$ cat config.mk
export PLATFORM = asap7
export DESIGN_NAME = flopr_pipeline
export DESIGN_NICKNAME = d
export VERILOG_FILES = /design/src/rtl/flopr_pipeline.sv
export SDC_FILE = /design/constraint.sdc
export NUM_CORES = 1
export LEC_CHECK = 0
export ABC_AREA = 1
export BUFFER_PORTS_ARGS = -buffer_cell BUFx2_ASAP7_75t_R
export CORE_MARGIN = 1
export CORE_UTILIZATION = 45
export CORNER = TC
export CTS_CLUSTER_SIZE = 20
export DETAILED_ROUTE_END_ITERATION = 7
export GPL_TIMING_DRIVEN = 1
export PLACE_DENSITY_LB_ADDON = 0.05
export SYNTH_ARGS = -nofsm -noshare
export SYNTH_HDL_FRONTEND = slang
export SYNTH_SLANG_ARGS = --single-unit
$ cat constraint.sdc
# times in ps, capacitances in fF
create_clock -name clock -period 200 [get_ports clock]
set_clock_uncertainty 5 [all_clocks]
set_input_delay 20 -clock clock [delete_from_list [all_inputs] [get_ports clock]]
set_output_delay 20 -clock clock [all_outputs]
set_load 5 [all_outputs]
$ cat src/rtl/flopr_pipeline.sv
// Elastic register pipeline: DEPTH stages of WIDTH-bit flops with per-stage valid bits,
// valid/ready handshake, bubble collapse and synchronous flush. Define PIPE_OCCUPANCY_EN to add an occupancy counter port.
module flopr_pipeline #(
   parameter int               WIDTH       = 8,
   parameter int               DEPTH       = 4,
   parameter logic [WIDTH-1:0] RESET_VALUE = '0
) (
   input  logic                         clock,
   input  logic                         reset,
   input  logic                         flush,
   input  logic                         in_valid,
   output logic                         in_ready,
   input  logic [WIDTH-1:0]             in_data,
   output logic                         out_valid,
   input  logic                         out_ready,
   output logic [WIDTH-1:0]             out_data
`ifdef PIPE_OCCUPANCY_EN
   ,
   output logic [$clog2(DEPTH+1)-1:0]   occupancy
`endif
);

   generate
      if (DEPTH < 1) begin : g_bad_depth
         $error("flopr_pipeline: DEPTH must be at least 1");
      end
   endgenerate

   logic [DEPTH-1:0] valid;
   logic [WIDTH-1:0] data [DEPTH];

   logic [DEPTH-1:0] rdy;
   logic [DEPTH-1:0] stage_valid_in;
   logic [WIDTH-1:0] stage_data_in [DEPTH];
   logic             in_fire;
   logic             out_fire;

   // A stage may load when it is empty or when some stage downstream of it
   // (or the consumer) will make room this cycle; this is what collapses bubbles.
   always_comb begin
      logic room;
      // NOTE: room is a blocking temporary inside always_comb; it is assigned before
      // every use, so no latch is inferred and no combinational loop exists on rdy.
      room = out_ready;
      rdy  = '0;
      for (int i = DEPTH - 1; i >= 0; i--) begin
         room   = room || !valid[i];
         rdy[i] = room;
      end
   end

   assign in_ready  = rdy[0] && !flush && !reset;
   assign in_fire   = in_valid && in_ready;
   assign out_valid = valid[DEPTH-1];
   assign out_data  = data[DEPTH-1];
   assign out_fire  = out_valid && out_ready && !flush;

   always_comb begin
      stage_valid_in[0] = in_fire;
      stage_data_in[0]  = in_data;
      for (int i = 1; i < DEPTH; i++) begin
         stage_valid_in[i] = valid[i-1];
         stage_data_in[i]  = data[i-1];
      end
   end

   always_ff @(posedge clock or posedge reset) begin
      if (reset) begin
         valid <= '0;
         // NOTE: the data array is reset on purpose: out_data must read RESET_VALUE
         // straight out of reset, so these are real flops and not RAM.
         for (int i = 0; i < DEPTH; i++) data[i] <= RESET_VALUE;
      end else if (flush) begin
         valid <= '0;
         for (int i = 0; i < DEPTH; i++) data[i] <= RESET_VALUE;
      end else begin
         for (int i = 0; i < DEPTH; i++) begin
            if (rdy[i]) begin
               valid[i] <= stage_valid_in[i];
               // Data only moves with a valid word so an empty slot keeps its old contents.
               if (stage_valid_in[i]) data[i] <= stage_data_in[i];
            end
         end
      end
   end

`ifdef PIPE_OCCUPANCY_EN
   localparam int OCC_W = $clog2(DEPTH + 1);

   always_ff @(posedge clock or posedge reset) begin
      if (reset) begin
         occupancy <= '0;
      end else if (flush) begin
         occupancy <= '0;
      end else begin
         case ({in_fire, out_fire})
            2'b10:   occupancy <= occupancy + OCC_W'(1);
            2'b01:   occupancy <= occupancy - OCC_W'(1);
            default: occupancy <= occupancy;
         endcase
      end
   end
`endif

endmodule

### Word-level counts from Yosys, hierarchy flattened

Index checks and enable logic that the tools add are counted.

* output and inout port bits: 10
* ROM bits: 0
* bits in registers: 36
* memory bits (writable): 0
* bits in latches: 0
* word-level logic and storage cells: 47
* memories kept: 0

* $add $sub $neg: 0
* divide/modulo/power cells: 0
* shift operators: 0
* $lt $le $gt $ge: 0
* muxes and demuxes: 14
* equality and inequality tests: 0
* bitwise logic cells: 0
* reductions and logical operators: 25
* $mul: 0

Operator list (count)
* 2-to-1 mux 8 bit: 8
* 2-to-1 mux 32 bit: 1
* nonzero test 2 bit: 8
* AND reduction 2 bit: 4
* zero test 1 bit: 6
* logical OR 1 bit: 4
* 2-to-1 mux 1 bit: 4
* 2-to-1 mux 4 bit: 1
* logical AND 1 bit: 3

### Depth between registers and ports, before layout

Gate-level depths: netlist of run 1.

* depth in word-level cells: 11
* gate-level depth with buffers: 6

### Least setup slack after synthesis of run 1

OpenSTA, ideal clock, no wires.

* path type: register to register
* start point: register valid[2]
* end point: register data[24] in the netlist's numbering
* path buffers: 1
* required time: 166.5 ps
* cell stages (with the launch flop): 6
* library setup time: 28.5 ps
* clock period less this slack: 207.7 ps
* setup slack: -7.7 ps
* arrival time: 174.2 ps
* cells stage by stage: DFFASRHQNx1 > NOR3x1 > AOI21x1 > BUFx6f > NAND3x1 > OAI21x1

* longest elaborated chain between the ends: 9
* elaborated cells on any way between the ends: 10

Ends and longest elaborated chain
* from (decl): line 29 `logic [DEPTH-1:0] valid;`
* from (signal, indexed assignment): line 79 `valid[i] <= stage_valid_in[i];`
* zero test 1 bit: line 47 `room = room || !valid[i];`
* logical OR 1 bit (3 in a row): line 47
* logical AND 1 bit (2 in a row): line 52 `assign in_ready = rdy[0] && !flush && !reset;`
* named net in_ready: line 12 `output logic in_ready,`
* logical AND 1 bit: line 53 `assign in_fire = in_valid && in_ready;`
* nonzero test 2 bit (no source line)
* AND reduction 2 bit (no source line)
* to (signal, indexed assignment): line 81 `if (stage_valid_in[i]) data[i] <= stage_data_in[i];`
* to (decl): line 30 `logic [WIDTH-1:0] data [DEPTH];`

The timed path passes the listed nets, and every way through them passes these cells.
A chain may end at the register's enable or synchronous reset.

### Worst setup path in the final report of run 1

* start point: register valid[3]
* end point: register data, in the netlist out_data[2]

* longest elaborated chain between the ends: 4

Ends and longest elaborated chain (line)
* zero test 1 bit: 47
* logical OR 1 bit: 47
* nonzero test 2 bit (no source line)
* AND reduction 2 bit (no source line)

Every way passes these cells.

==> impl_metrics.prom, run 1 <==
# TYPE chip_impl_metric gauge
chip_impl_info{name="outcome",value="complete, but fails checks"} 1
chip_impl_info{name="violated_checks",value="setup timing"} 1
chip_impl_metric{name="detail_route.wirelength.m2",unit="um"} 128
chip_impl_metric{name="dr_wl_m4",unit="um"} 28
chip_impl_metric{name="path_max_fanout",unit=""} 8
chip_impl_metric{name="grt_start_max_net_pins",unit=""} 27
chip_impl_info{name="synth_area_leaders",value="DFFASRHQNx1 (54%), INVx1 (6.7%), AO22x2 (5.2%), NAND3x1 (5.1%), OAI21x1 (5.1%)"} 1
chip_impl_metric{name="synth-async-reset-ratio",unit=""} 1.00
chip_impl_metric{name="remaining_drc_errors",unit=""} 0
chip_impl_metric{name="clock_sink_count",unit=""} 36
chip_impl_metric{name="route.vias.total",unit=""} 1515
chip_impl_metric{name="finalCriticalPeriod",unit="ps"} 226
chip_impl_metric{name="dpl.hpwl",unit="um"} 283
chip_impl_metric{name="vias_in_the_first_global_route",unit=""} 1469
chip_impl_info{name="cp-end-kind",value="register"} 1
chip_impl_metric{name="hold_path_depth",unit=""} 4
chip_impl_metric{name="synth_cell_type_count",unit=""} 22
chip_impl_metric{name="ys_seq_elements",unit=""} 36
chip_impl_info{name="yosys.cell_count.top_type",value="INVx1"} 1
chip_impl_metric{name="num_io_pins",unit=""} 23
chip_impl_metric{name="final_cells",unit=""} 307
chip_impl_metric{name="per_cell_routed_wire_length",unit="um"} 1.14
chip_impl_metric{name="post-place-cells",unit=""} 277
chip_impl_metric{name="post-synth-top-area-fraction",unit=""} 0.538
chip_impl_metric{name="worst_pin_slew",unit="ps"} 90.5
chip_impl_metric{name="layout.core_utilization",unit=""} 0.610
chip_impl_metric{name="ctsLongestPathBuffers",unit=""} 2
chip_impl_info{name="rsz_0062_raised_after_global_routing",value="yes"} 1
chip_impl_metric{name="finalSetupViolations",unit=""} 37
chip_impl_metric{name="drtAntennaViolNets",unit=""} 0
chip_impl_metric{name="final_critical_path_setup_slack",unit="ps"} -26.3
chip_impl_metric{name="sum_of_buffers_and_inverters_on_the_critical_path",unit=""} 3
chip_impl_metric{name="m3_wirelength",unit="um"} 186
chip_impl_metric{name="max-vdd-ir-drop",unit="V"} 0.00243
chip_impl_metric{name="cellPowerDensity",unit="nW/um2"} 8830
chip_impl_metric{name="n_fill_cell",unit=""} 289
chip_impl_metric{name="placement_rows",unit=""} 27
chip_impl_metric{name="globalRouteOverflowTotal",unit=""} 0
chip_impl_info{name="clock_tree_from_tritoncts",value="done"} 1
chip_impl_info{name="critical-path-top-delay-family",value="flip-flops"} 1
chip_impl_metric{name="grt_first_pass_wirelength",unit="um"} 613
chip_impl_metric{name="synth_area",unit="um2"} 25.4
chip_impl_metric{name="post_drt_via_cell_ratio",unit=""} 4.93
chip_impl_metric{name="grt_usage",unit=""} 0.0536
chip_impl_info{name="startpoint_type",value="register"} 1
chip_impl_metric{name="final_layout_size_suffix_gt1_frac",unit=""} 0.379
chip_impl_info{name="dr.max_layer_used",value="M5"} 1
chip_impl_info{name="critical_path_s_most_frequent_cell",value="NOR2x2"} 1
chip_impl_info{name="worstSetupPathType",value="reg -> reg"} 1
chip_impl_metric{name="design.final.nets",unit=""} 265
chip_impl_metric{name="syn_inst",unit=""} 169
chip_impl_metric{name="route.final.wire_length",unit="um"} 350
chip_impl_metric{name="dr.first_iter.drc_count",unit=""} 22
chip_impl_metric{name="number_of_hold_violations_in_the_final_report",unit=""} 0
chip_impl_metric{name="critical_path_required",unit="ps"} 231
chip_impl_metric{name="synth_area_per_cell",unit="um2"} 0.150
chip_impl_metric{name="max_clock_freq",unit="MHz"} 4420
chip_impl_metric{name="slew_violations",unit=""} 0
chip_impl_metric{name="floorplan.core_area",unit="um2"} 54.3
chip_impl_metric{name="worst_r2r_path_depth",unit=""} 7
chip_impl_metric{name="area_growth_syn_to_layout",unit="%"} 30.8
chip_impl_info{name="crit_slowest_cell",value="DFFASRHQNx1"} 1
chip_impl_info{name="cts_root_buf",value="BUFx2"} 1
chip_impl_metric{name="register_area_share_after_synthesis",unit=""} 0.538
chip_impl_metric{name="static-leakage-power",unit="nW"} 24.3
chip_impl_info{name="main_flop_type_after_synthesis",value="DFFASRHQNx1"} 1
chip_impl_metric{name="worst_path_largest_cell_delay",unit="ps"} 70
chip_impl_metric{name="die-area",unit="um2"} 90.4
chip_impl_info{name="worstHoldPathType",value="in -> reg"} 1
chip_impl_metric{name="die_h",unit="um"} 9.51
chip_impl_metric{name="layout_worst_path_cycle_share",unit=""} 1.13
chip_impl_metric{name="cts.htree.levels",unit=""} 2
chip_impl_metric{name="cts_buf_count",unit=""} 5
chip_impl_metric{name="max_cap_viol_count",unit=""} 0
chip_impl_metric{name="timing.max_slew.rel_slack",unit=""} 0.717
chip_impl_info{name="leading_post_synthesis_cells_by_instance_count",value="INVx1 (39), DFFASRHQNx1 (36), AO21x1 (12), NOR2x1 (12), OAI21x1 (11)"} 1
chip_impl_info{name="synth_top_area_cell",value="DFFASRHQNx1"} 1
chip_impl_metric{name="dr.pass1.iters",unit=""} 3
chip_impl_metric{name="cts.reportedPaths.clkPinSlew",unit="ps"} 32
chip_impl_metric{name="finalWeightedCongestion",unit=""} 0.523
chip_impl_metric{name="fp.dieW",unit="um"} 9.51
chip_impl_metric{name="number_of_logic_stages_on_the_critical_path_including_buffering",unit=""} 7
chip_impl_metric{name="initial_core_util",unit=""} 0.467
chip_impl_metric{name="clk_latency",unit="ps"} 51
chip_impl_metric{name="diodes",unit=""} 0
chip_impl_metric{name="cp_data_arrival_time",unit="ps"} 257
chip_impl_info{name="crit_chain",value="BUFx3 > NOR2x2 > INVx2 > AO21x1 > BUFx6f > NOR2x2 > AO21x2"} 1
chip_impl_metric{name="io_buffers",unit=""} 22
chip_impl_metric{name="ys_warn_count",unit=""} 1
==> stage by stage <==
step	TNS, ps	worst slack [ps]	area (um2)	hold WS, ps	power, W
5_1_grt	-946	-35.1	33.2	0.142	0.000303
2_1_floorplan	-109	-7.69	26.9	26.5	0.000158
3_5_place_dp	-370	-16.2	29.9	41.1	0.000169
6_report	-656	-26.3	33.2	2.28	0.000293
3_3_place_gp	-281	-13.3	29.9	40.2	0.000168
4_1_cts	-717	-31.2	32.4	0.210	0.000294
==> repair_timing <==
| item | CTS | global route |
|---|---|---|
| pin swaps | 5 | 4 |
| hold endpoints to repair | 19 | 3 |
| hold buffers | 15 | 3 |
| endpoints found under the setup margin | 36 | 36 |
| resized for setup | 10 | 16 |
| setup buffers | 4 | 1 |
==> power by group <==
part | leakage [nW] | internal (W) | switching (W)
sequential | 5.14 | 0.000124 | 0.00000257
clock | 0.793 | 0.0000533 | 0.0000673
combinational | 18.4 | 0.0000169 | 0.0000289
total | 24.3 | 0.000194 | 0.0000988
==> cells by family (layout without fill, tap and decap cells) <==
kind of cell | after synthesis | in the layout | synth area share
DFF | 36 | 36 | 0.538
and+or+nand+nor | 34 | 34 | 0.148
AOI/OAI and AO/OA | 43 | 43 | 0.189
other | 1 | 36 | 0.00173
buffers and inverters | 55 | 104 | 0.122
==> registers in the layout, summed over array words and instances (netlist names) <==
register  count
data         24
out_data      8
valid         4
==> worst register-to-register path, stage delays in order (launching register included) <==
cell	delay [ps]
DFFASRHQNx1	70
BUFx3	29
NOR2x2	17
INVx2	10
AO21x1	23
BUFx6f	27
NOR2x2	14
AO21x2	17
==> cell type report <==
cell class | instances | area (um2) | area share
repair buffers | 54 | 4.56 | 0.138
inverters | 42 | 1.95 | 0.0589
flip-flops and latches | 36 | 13.6 | 0.412
clock inverters | 1 | 0.0729 | 0.00220
multi-input cells | 77 | 9.13 | 0.275
well taps | 54 | 1.57 | 0.0475
clock buffers | 7 | 0.642 | 0.0193
tie cells | 36 | 1.57 | 0.0475
==> worst paths after layout <==
kind | startpoint | endpoint | slack, ps
max in group asynchronous | reset | data[15] | 98
min in group asynchronous | reset | data[24] | 14
worst min register to register | data[24] | data[24] | 50
worst max-delay path | valid[3] | out_data[2] | -26
worst min-delay path | in_data[6] | data[30] | 2
worst max register to register | valid[3] | out_data[2] | -26
==> per-layer routing <==
layer,vias to the layer above,global-route usage
M1,650,-
M5,0,0.0158
M3,47,0.114
M7,-,0
M4,9,0.0317
M2,809,0.101
M6,0,0
==> cell usage in the layout (no fill, tap or decap) <==
| master | Yosys | layout |
|---|---|---|
| INVx1 | 39 | 37 |
| INVx5 | 1 | 1 |
| AO21x1 | 12 | 12 |
| AO21x2 | 8 | 8 |
| BUFx6f | 3 | 5 |
| BUFx10 | 0 | 1 |
| BUFx2 | 9 | 37 |
| NOR3x1 | 1 | 1 |
| NOR2x2 | 1 | 9 |
| OA21x2 | 1 | 1 |
| NAND2x2 | 1 | 1 |
| OAI21x1 | 11 | 11 |
| AND3x4 | 0 | 1 |
| AND3x1 | 8 | 8 |
| INVx3 | 0 | 1 |
| NAND3x1 | 8 | 8 |
| AOI21x1 | 2 | 2 |
| TIEHIx1 | 1 | 36 |
| BUFx3 | 1 | 18 |
| DFFASRHQNx1 | 36 | 36 |
| INVx2 | 2 | 4 |
| NOR2x1 | 12 | 4 |
| AO22x2 | 9 | 9 |
| NAND2x1 | 2 | 2 |
Power figures use the tool's default switching activity.
==> run 2: changes to the inputs <==
ABC_AREA = 0   (was 1)
PLACE_DENSITY = 0.69   (was default)
PLACE_DENSITY_LB_ADDON = default   (was 0.05)
SETUP_SLACK_MARGIN = 2.0   (was default)
==> run 2 against run 1 <==
  * The flow still finishes with violations (setup timing)
  * Critical path depth fell by 4
  * Total power shrank 0.81%
  * First-iteration DRC count decreased by 32%
  * Combinational power is 6.5% lower
  * Sequential power about the same
  * Cell count fell by 14%
  * Synthesized area is 5.7% lower
  * Register-to-register slack worse by 18 ps
  * Fmax decreased by 7.9%
  * Hold slack improved by 4.7 ps
  * Clock-buffer cell count unchanged
  * Critical path type is now reg -> out
  * Highest routed layer unchanged
==> impl_metrics.prom, run 2 <==
# TYPE chip_impl_metric gauge
chip_impl_metric{name="synth-async-reset-ratio",unit=""} 1.00
chip_impl_metric{name="register_area_share_after_synthesis",unit=""} 0.571
chip_impl_metric{name="post-place-cells",unit=""} 237
chip_impl_metric{name="reg2reg_setup_slack",unit="ps"} -44
chip_impl_metric{name="clk_latency",unit="ps"} 51
chip_impl_metric{name="io_buffers",unit=""} 22
chip_impl_metric{name="cp_data_arrival_time",unit="ps"} 221
chip_impl_metric{name="worst_path_largest_cell_delay",unit="ps"} 72
chip_impl_metric{name="max_clock_freq",unit="MHz"} 4070
chip_impl_info{name="outcome",value="complete, but fails checks"} 1
chip_impl_metric{name="post_drt_via_cell_ratio",unit=""} 5.59
chip_impl_metric{name="max_cap_viol_count",unit=""} 0
chip_impl_info{name="main_flop_type_after_synthesis",value="DFFASRHQNx1"} 1
chip_impl_metric{name="area_growth_syn_to_layout",unit="%"} 31.8
chip_impl_metric{name="globalRouteOverflowTotal",unit=""} 0
chip_impl_metric{name="path_max_fanout",unit=""} 3
chip_impl_metric{name="syn_inst",unit=""} 133
chip_impl_metric{name="critical_path_required",unit="ps"} 175
chip_impl_metric{name="p_int",unit="W"} 0.000191
chip_impl_metric{name="drtAntennaViolNets",unit=""} 0
chip_impl_metric{name="proportion_of_power_drawn_by_the_clock_network",unit=""} 0.418
chip_impl_info{name="critical-path-top-delay-family",value="simple AND/OR/NAND/NOR gates"} 1
chip_impl_metric{name="clock_sink_count",unit=""} 36
chip_impl_metric{name="final_layout_size_suffix_gt1_frac",unit=""} 0.376
chip_impl_metric{name="cts.htree.levels",unit=""} 2
chip_impl_info{name="timing.hold.worst_endpoint",value="valid[2]"} 1
chip_impl_info{name="yosys.cell_count.top_type",value="DFFASRHQNx1"} 1
chip_impl_metric{name="m3_wirelength",unit="um"} 206
chip_impl_info{name="crit_chain",value="OR5x1 > AND3x1 > BUFx3"} 1
chip_impl_metric{name="layout.cell_area.non_filler",unit="um2"} 31.5
chip_impl_metric{name="route.final.wire_length",unit="um"} 392
chip_impl_metric{name="hold_path_depth",unit=""} 3
chip_impl_metric{name="design.final.nets",unit=""} 225
chip_impl_metric{name="layout.area.seq",unit="um2"} 13.6
chip_impl_metric{name="finalWeightedCongestion",unit=""} 0.501
chip_impl_info{name="cp-end-kind",value="output pin"} 1
chip_impl_metric{name="dr.first_iter.drc_count",unit=""} 15
chip_impl_metric{name="grt_first_pass_wirelength",unit="um"} 640
chip_impl_info{name="worstHoldPathType",value="in -> reg"} 1
chip_impl_metric{name="final_critical_path_setup_slack",unit="ps"} -45.7
chip_impl_metric{name="p_sw",unit="W"} 0.0000991
chip_impl_metric{name="max-vdd-ir-drop",unit="V"} 0.00275
chip_impl_metric{name="worst_r2r_path_depth",unit=""} 6
chip_impl_metric{name="grt_usage",unit=""} 0.0578
chip_impl_metric{name="number_of_hold_violations_in_the_final_report",unit=""} 0
chip_impl_info{name="crit_slowest_cell",value="DFFASRHQNx1"} 1
chip_impl_metric{name="sum_of_buffers_and_inverters_on_the_critical_path",unit=""} 1
chip_impl_metric{name="placement_rows",unit=""} 26
chip_impl_info{name="violated_checks",value="setup timing"} 1
chip_impl_info{name="largest_register",value="data"} 1
chip_impl_metric{name="n_fill_cell",unit=""} 250
chip_impl_info{name="rsz_0062_raised_after_global_routing",value="yes"} 1
chip_impl_metric{name="multi_input_comb_area",unit="um2"} 8.69
chip_impl_metric{name="vias_in_the_first_global_route",unit=""} 1460
chip_impl_metric{name="per_cell_routed_wire_length",unit="um"} 1.48
chip_impl_info{name="r2r_start",value="valid[1]"} 1
chip_impl_metric{name="share_comb_of_total_power",unit=""} 0.148
chip_impl_metric{name="dr_wl_m4",unit="um"} 36
chip_impl_metric{name="ctsLongestPathBuffers",unit=""} 2
chip_impl_info{name="commonest_cells_after_routing_fill_and_taps_aside",value="BUFx2 (36), DFFASRHQNx1 (36), TIEHIx1 (36)"} 1
chip_impl_metric{name="final_cells",unit=""} 265
chip_impl_metric{name="layout_worst_path_cycle_share",unit=""} 1.23
chip_impl_metric{name="whs",unit="ps"} 6.94
chip_impl_metric{name="ys_seq_elements",unit=""} 36
chip_impl_metric{name="synth_area",unit="um2"} 23.9
chip_impl_metric{name="cellPowerDensity",unit="nW/um2"} 9210
chip_impl_metric{name="fp.dieW",unit="um"} 9.29
chip_impl_metric{name="synth_area_per_cell",unit="um2"} 0.180
chip_impl_metric{name="dr.pass1.iters",unit=""} 4
chip_impl_metric{name="remaining_drc_errors",unit=""} 0
chip_impl_metric{name="initial_core_util",unit=""} 0.471
chip_impl_info{name="leading_post_synthesis_cells_by_instance_count",value="DFFASRHQNx1 (36), OAI22x1 (24), INVx1 (13), BUFx2 (12), NOR2x1 (9)"} 1
chip_impl_metric{name="diodes",unit=""} 0
chip_impl_metric{name="finalCriticalPeriod",unit="ps"} 246
chip_impl_info{name="synth_area_leaders",value="DFFASRHQNx1 (57%), OAI22x1 (15%), AND5x1 (3.9%), BUFx2 (3.7%), NAND3x2 (3.7%)"} 1
chip_impl_info{name="cts_root_buf",value="BUFx2"} 1
chip_impl_metric{name="cts.reportedPaths.clkPinSlew",unit="ps"} 32
chip_impl_metric{name="timing.max_slew.rel_slack",unit=""} 0.671
chip_impl_metric{name="worst_pin_slew",unit="ps"} 105
chip_impl_metric{name="synth_cell_type_count",unit=""} 21
chip_impl_info{name="startpoint_type",value="register"} 1
chip_impl_metric{name="seqPwrFrac",unit=""} 0.434
chip_impl_metric{name="ys_warn_count",unit=""} 1
chip_impl_metric{name="finalSetupViolations",unit=""} 37
chip_impl_metric{name="die_h",unit="um"} 9.29
chip_impl_info{name="clock_tree_from_tritoncts",value="done"} 1
chip_impl_metric{name="num_io_pins",unit=""} 23
chip_impl_metric{name="floorplan.core_area",unit="um2"} 50.8
chip_impl_metric{name="die-area",unit="um2"} 86.3
chip_impl_metric{name="placed_area",unit="um2"} 28.4
chip_impl_metric{name="dpl.hpwl",unit="um"} 276
chip_impl_metric{name="grt_start_max_net_pins",unit=""} 37
chip_impl_metric{name="detail_route.wirelength.m2",unit="um"} 136
chip_impl_metric{name="cts_buf_count",unit=""} 5
chip_impl_metric{name="slew_violations",unit=""} 0
chip_impl_info{name="worstSetupPathType",value="reg -> out"} 1
chip_impl_info{name="critical_path.reg2reg.endpoint",value="data[30]"} 1
chip_impl_metric{name="power.switching_fraction",unit=""} 0.341
chip_impl_info{name="holdCritStartpoint",value="flush"} 1
chip_impl_metric{name="post-synth-top-area-fraction",unit=""} 0.571
chip_impl_metric{name="static-leakage-power",unit="nW"} 22.4
chip_impl_metric{name="route.vias.total",unit=""} 1482
chip_impl_metric{name="largest_register_ffs",unit=""} 24
chip_impl_info{name="synth_top_area_cell",value="DFFASRHQNx1"} 1
==> run 2: cell types whose count changed after synthesis, sizes merged, moves of 8 or more <==
cell | before | now
AND5 | 0 | 8
AND3 | 9 | 1
OAI21 | 11 | 1
AO21 | 20 | 10
OAI22 | 0 | 24
INV | 42 | 14
AO22 | 9 | 0
==> run 2: routing by layer <==
| metal | GRT usage | part of all wire | vias to the layer above |
|---|---|---|---|
| M7 | 0 | 0 | - |
| M6 | 0 | 0 | 0 |
| M2 | 0.109 | 0.35 | 815 |
| M5 | 0.0264 | 0.031 | 0 |
| M1 | - | - | 585 |
| M4 | 0.0248 | 0.092 | 12 |
| M3 | 0.122 | 0.53 | 70 |
==> run 2: timing repair <==
action	in CTS	in global routing
pin swaps	8	7
gates resized for setup	13	10
hold buffers	8	2
setup buffers	3	7
setup endpoints to repair	35	37
cloned	1	0
endpoints found under the hold margin	8	2
==> run 2: power by group through the flow <==
stage | Clock [W] | Sequential (W) | Combinational, W
6_report | 0.000121 | 0.000126 | 0.0000429
5_1_grt | 0.000128 | 0.000126 | 0.0000452
4_1_cts | 0.000122 | 0.000126 | 0.0000418
3_5_place_dp | 0 | 0.000130 | 0.0000370
3_3_place_gp | 0 | 0.000130 | 0.0000362
2_1_floorplan | 0 | 0.000130 | 0.0000304
==> run 2: logic make-up (layout without fill, tap and decap cells) <==
logic type | Yosys count | after routing | synth area share
AOI/OAI and AO/OA | 38 | 38 | 0.207
buffers and inverters | 30 | 74 | 0.0805
DFF | 36 | 36 | 0.571
other | 1 | 36 | 0.00183
and+or+nand+nor | 28 | 29 | 0.140
==> run 2: worst max path at each step <==
| stage | startpoint | end | slack [ps] | cells after the start |
|---|---|---|---|---|
| CTS | valid[1] | in_ready | -63 | 4 |
| floorplan | valid[2] | data[24] | -25 | 4 |
| detailed placement | valid[3] | data[14] | -26 | 4 |
| global route | valid[0] | in_ready | -52 | 3 |
| global placement | valid[3] | data[8] | -22 | 4 |
| finish | valid[1] | in_ready | -46 | 3 |
==> run 2: metrics by stage <==
stage          power, W  worst slack, ps  TNS, ps   util
2_1_floorplan  0.000161            -24.6     -511      -
3_3_place_gp   0.000167            -21.7     -518  0.559
3_5_place_dp   0.000167            -25.9     -581  0.559
4_1_cts        0.000290            -63.2    -1000  0.601
5_1_grt        0.000300            -52.3    -1186  0.620
6_report       0.000290            -45.7    -1045  0.620
==> run 2: worst reg2reg max path: stages (launching register included) <==
cell and delay, ps:
DFFASRHQNx1 72, OR5x1 51, BUFx3 24, BUFx6f 19
BUFx6f 19, AND5x1 25, AO21x2 25
==> run 2: final cells by class <==
type	instances	area share
Multi-Input combinational cell	67	0.276
Inverter	14	0.0213
Clock inverter	1	0.00231
Sequential cell	36	0.433
Tap cell	52	0.0481
Tie cell	36	0.0500
Timing Repair Buffer	52	0.149
Clock buffer	7	0.0204
==> run 3: changes to the inputs <==
CORE_ASPECT_RATIO = 0.6   (was default)
==> run 3 against run 2 <==
  * The run still ends with setup timing unresolved
  * Cell count shrank 3.4%
  * Clock-buffer cell count is the same
  * Total power up 0.64%
  * Critical path depth stayed put
  * Die area up 1.1%
  * Via count is 10% higher
  * Utilization grew 0.11 points
  * Flip-flop and latch count is the same
  * Clock power about the same
  * Global-route usage increased by 0.89 points
  * Critical path type unchanged
  * Largest power group unchanged
==> impl_metrics.prom, run 3 (synthesis gave the netlist of run 2 again) <==
# TYPE chip_impl_metric gauge
chip_impl_info{name="outcome",value="complete, but fails checks"} 1
chip_impl_info{name="violated_checks",value="setup timing"} 1
chip_impl_info{name="commonest_cells_after_routing_fill_and_taps_aside",value="BUFx2 (39), DFFASRHQNx1 (36), TIEHIx1 (36)"} 1
chip_impl_metric{name="post_drt_via_cell_ratio",unit=""} 6.39
chip_impl_metric{name="detail_route.wirelength.m2",unit="um"} 189
chip_impl_metric{name="diodes",unit=""} 0
chip_impl_metric{name="worst_path_largest_cell_delay",unit="ps"} 70
chip_impl_metric{name="ctsLongestPathBuffers",unit=""} 2
chip_impl_metric{name="cellPowerDensity",unit="nW/um2"} 9320
chip_impl_metric{name="clock_sink_count",unit=""} 36
chip_impl_metric{name="largest_register_ffs",unit=""} 24
chip_impl_metric{name="per_cell_routed_wire_length",unit="um"} 1.75
chip_impl_info{name="cp-end-kind",value="output pin"} 1
chip_impl_metric{name="finalCriticalPeriod",unit="ps"} 252
chip_impl_info{name="worstSetupPathType",value="reg -> out"} 1
chip_impl_metric{name="finalSetupViolations",unit=""} 37
chip_impl_info{name="crit_chain",value="OR5x1 > AND3x1 > BUFx3"} 1
chip_impl_metric{name="die_h",unit="um"} 7.65
chip_impl_metric{name="dpl_worst_slack",unit="ps"} -28.3
chip_impl_metric{name="dpl.hpwl",unit="um"} 302
chip_impl_metric{name="design.final.nets",unit=""} 228
chip_impl_metric{name="drtAntennaViolNets",unit=""} 0
chip_impl_metric{name="path_max_fanout",unit=""} 2
chip_impl_metric{name="critical_path_required",unit="ps"} 175
chip_impl_metric{name="grt_usage",unit=""} 0.0667
chip_impl_metric{name="static-leakage-power",unit="nW"} 22.5
chip_impl_info{name="worstHoldPathType",value="in -> reg"} 1
chip_impl_metric{name="m3_wirelength",unit="um"} 217
chip_impl_metric{name="clk_latency",unit="ps"} 52
chip_impl_metric{name="grt_first_pass_wirelength",unit="um"} 748
chip_impl_metric{name="area_growth_syn_to_layout",unit="%"} 31.1
chip_impl_info{name="holdCritStartpoint",value="in_data[2]"} 1
chip_impl_info{name="startpoint_type",value="register"} 1
chip_impl_info{name="cts_root_buf",value="BUFx2"} 1
chip_impl_metric{name="number_of_hold_violations_in_the_final_report",unit=""} 0
chip_impl_info{name="r2r_start",value="valid[0]"} 1
chip_impl_info{name="largest_register",value="data"} 1
chip_impl_metric{name="final_layout_size_suffix_gt1_frac",unit=""} 0.380
chip_impl_metric{name="globalRouteOverflowTotal",unit=""} 0
chip_impl_metric{name="finalWeightedCongestion",unit=""} 0.566
chip_impl_info{name="startpoint",value="valid[0]"} 1
chip_impl_metric{name="dr.first_iter.drc_count",unit=""} 59
chip_impl_metric{name="route.vias.total",unit=""} 1635
chip_impl_metric{name="worst_pin_slew",unit="ps"} 102
chip_impl_metric{name="die-area",unit="um2"} 87.2
chip_impl_metric{name="sum_of_buffers_and_inverters_on_the_critical_path",unit=""} 1
chip_impl_metric{name="timing.max_slew.rel_slack",unit=""} 0.681
chip_impl_metric{name="num_io_pins",unit=""} 23
chip_impl_metric{name="vias_in_the_first_global_route",unit=""} 1495
chip_impl_metric{name="final_critical_path_setup_slack",unit="ps"} -52.5
chip_impl_info{name="clock_tree_from_tritoncts",value="done"} 1
chip_impl_metric{name="dr_wl_m4",unit="um"} 26
chip_impl_metric{name="io_buffers",unit=""} 22
chip_impl_metric{name="route.final.wire_length",unit="um"} 447
chip_impl_metric{name="floorplan.core_area",unit="um2"} 50.4
chip_impl_metric{name="cts.htree.levels",unit=""} 2
chip_impl_info{name="crit_slowest_cell",value="DFFASRHQNx1"} 1
chip_impl_metric{name="whs",unit="ps"} 0.624
chip_impl_info{name="rsz_0062_raised_after_global_routing",value="yes"} 1
chip_impl_metric{name="remaining_drc_errors",unit=""} 0
chip_impl_metric{name="final_sum_of_negative_setup_slack",unit="ps"} -1123
chip_impl_metric{name="layout_worst_path_cycle_share",unit=""} 1.26
chip_impl_metric{name="grt_start_max_net_pins",unit=""} 33
chip_impl_metric{name="cts.reportedPaths.clkPinSlew",unit="ps"} 33
chip_impl_metric{name="layout.core_utilization",unit=""} 0.621
chip_impl_info{name="mostFrequentLayoutCell",value="BUFx2"} 1
chip_impl_metric{name="max_clock_freq",unit="MHz"} 3960
chip_impl_metric{name="cp_data_arrival_time",unit="ps"} 228
chip_impl_metric{name="finalPower",unit="W"} 0.000292
chip_impl_metric{name="max_cap_viol_count",unit=""} 0
chip_impl_metric{name="cts_buf_count",unit=""} 5
chip_impl_metric{name="max-vdd-ir-drop",unit="V"} 0.00367
chip_impl_info{name="critical-path-top-delay-family",value="simple AND/OR/NAND/NOR gates"} 1
chip_impl_metric{name="slew_violations",unit=""} 0
chip_impl_metric{name="dr.pass1.iters",unit=""} 2
chip_impl_metric{name="placement_rows",unit=""} 20
chip_impl_metric{name="initial_core_util",unit=""} 0.474
chip_impl_metric{name="fp.dieW",unit="um"} 11.4
[run 3: final timing paths]
path / end / slack [ps] / depth (start not counted)
max: in_ready / -52 / 3
min: data[26] / 0.6 / 3
max reg2reg: data[27] / -52 / 6
min reg2reg: data[23] / 48 / 1
max in group asynchronous: valid[1] / 91 / 5
min in group asynchronous: data[26] / 4 / 4
[run 3: repair_timing]
action / in CTS / in global routing
hold buffers: 11 / 2
resized for setup: 16 / 6
endpoints found under the hold margin: 13 / 2
setup buffers: 6 / 3
pin swaps: 11 / 6
cloned: 1 / 0
setup endpoints to repair: 35 / 37
[run 3: power by group]
part,total (W),internal (W),switching (W)
logic,0.0000457,0.0000171,0.0000286
registers,0.000126,0.000123,0.00000332
clock network,0.000120,0.0000494,0.0000709
[run 3: per-stage QoR]
stage / area (um2) / instances
after floorplan: 25.6 / 168
after global placement: 28.2 / 226
after detailed placement: 28.2 / 226
after CTS: 30.9 / 252
after global routing: 31.3 / 256
final: 31.3 / 256
[run 3: routing by layer]
| metal | track usage | part of all wire | up-vias |
|---|---|---|---|
| M7 | 0 | 0 | - |
| M6 | 0 | 0 | 0 |
| M5 | 0.0177 | 0.029 | 0 |
| M4 | 0.0238 | 0.058 | 21 |
| M3 | 0.128 | 0.49 | 77 |
| M2 | 0.158 | 0.42 | 945 |
| M1 | - | - | 592 |
[run 3: cell type report]
type / count / area (um2)
fill: 254 / 19.1
sequential: 36 / 13.6
clock inverter: 1 / 0.0875
clock buffer: 7 / 0.612
inverter: 14 / 0.685
tie: 36 / 1.57
multi-input combinational: 67 / 8.54
tap: 40 / 1.17
timing repair buffer: 55 / 5.03
[run 3: worst register-to-register path, delay by kind of cell, from the launching register on]
| kind | cells | stage delay [ps] |
|---|---|---|
| and+or+nand+nor | 2 | 84 |
| DFF | 1 | 70 |
| buffers and inverters | 3 | 65 |
| AOI/OAI and AO/OA | 1 | 24 |
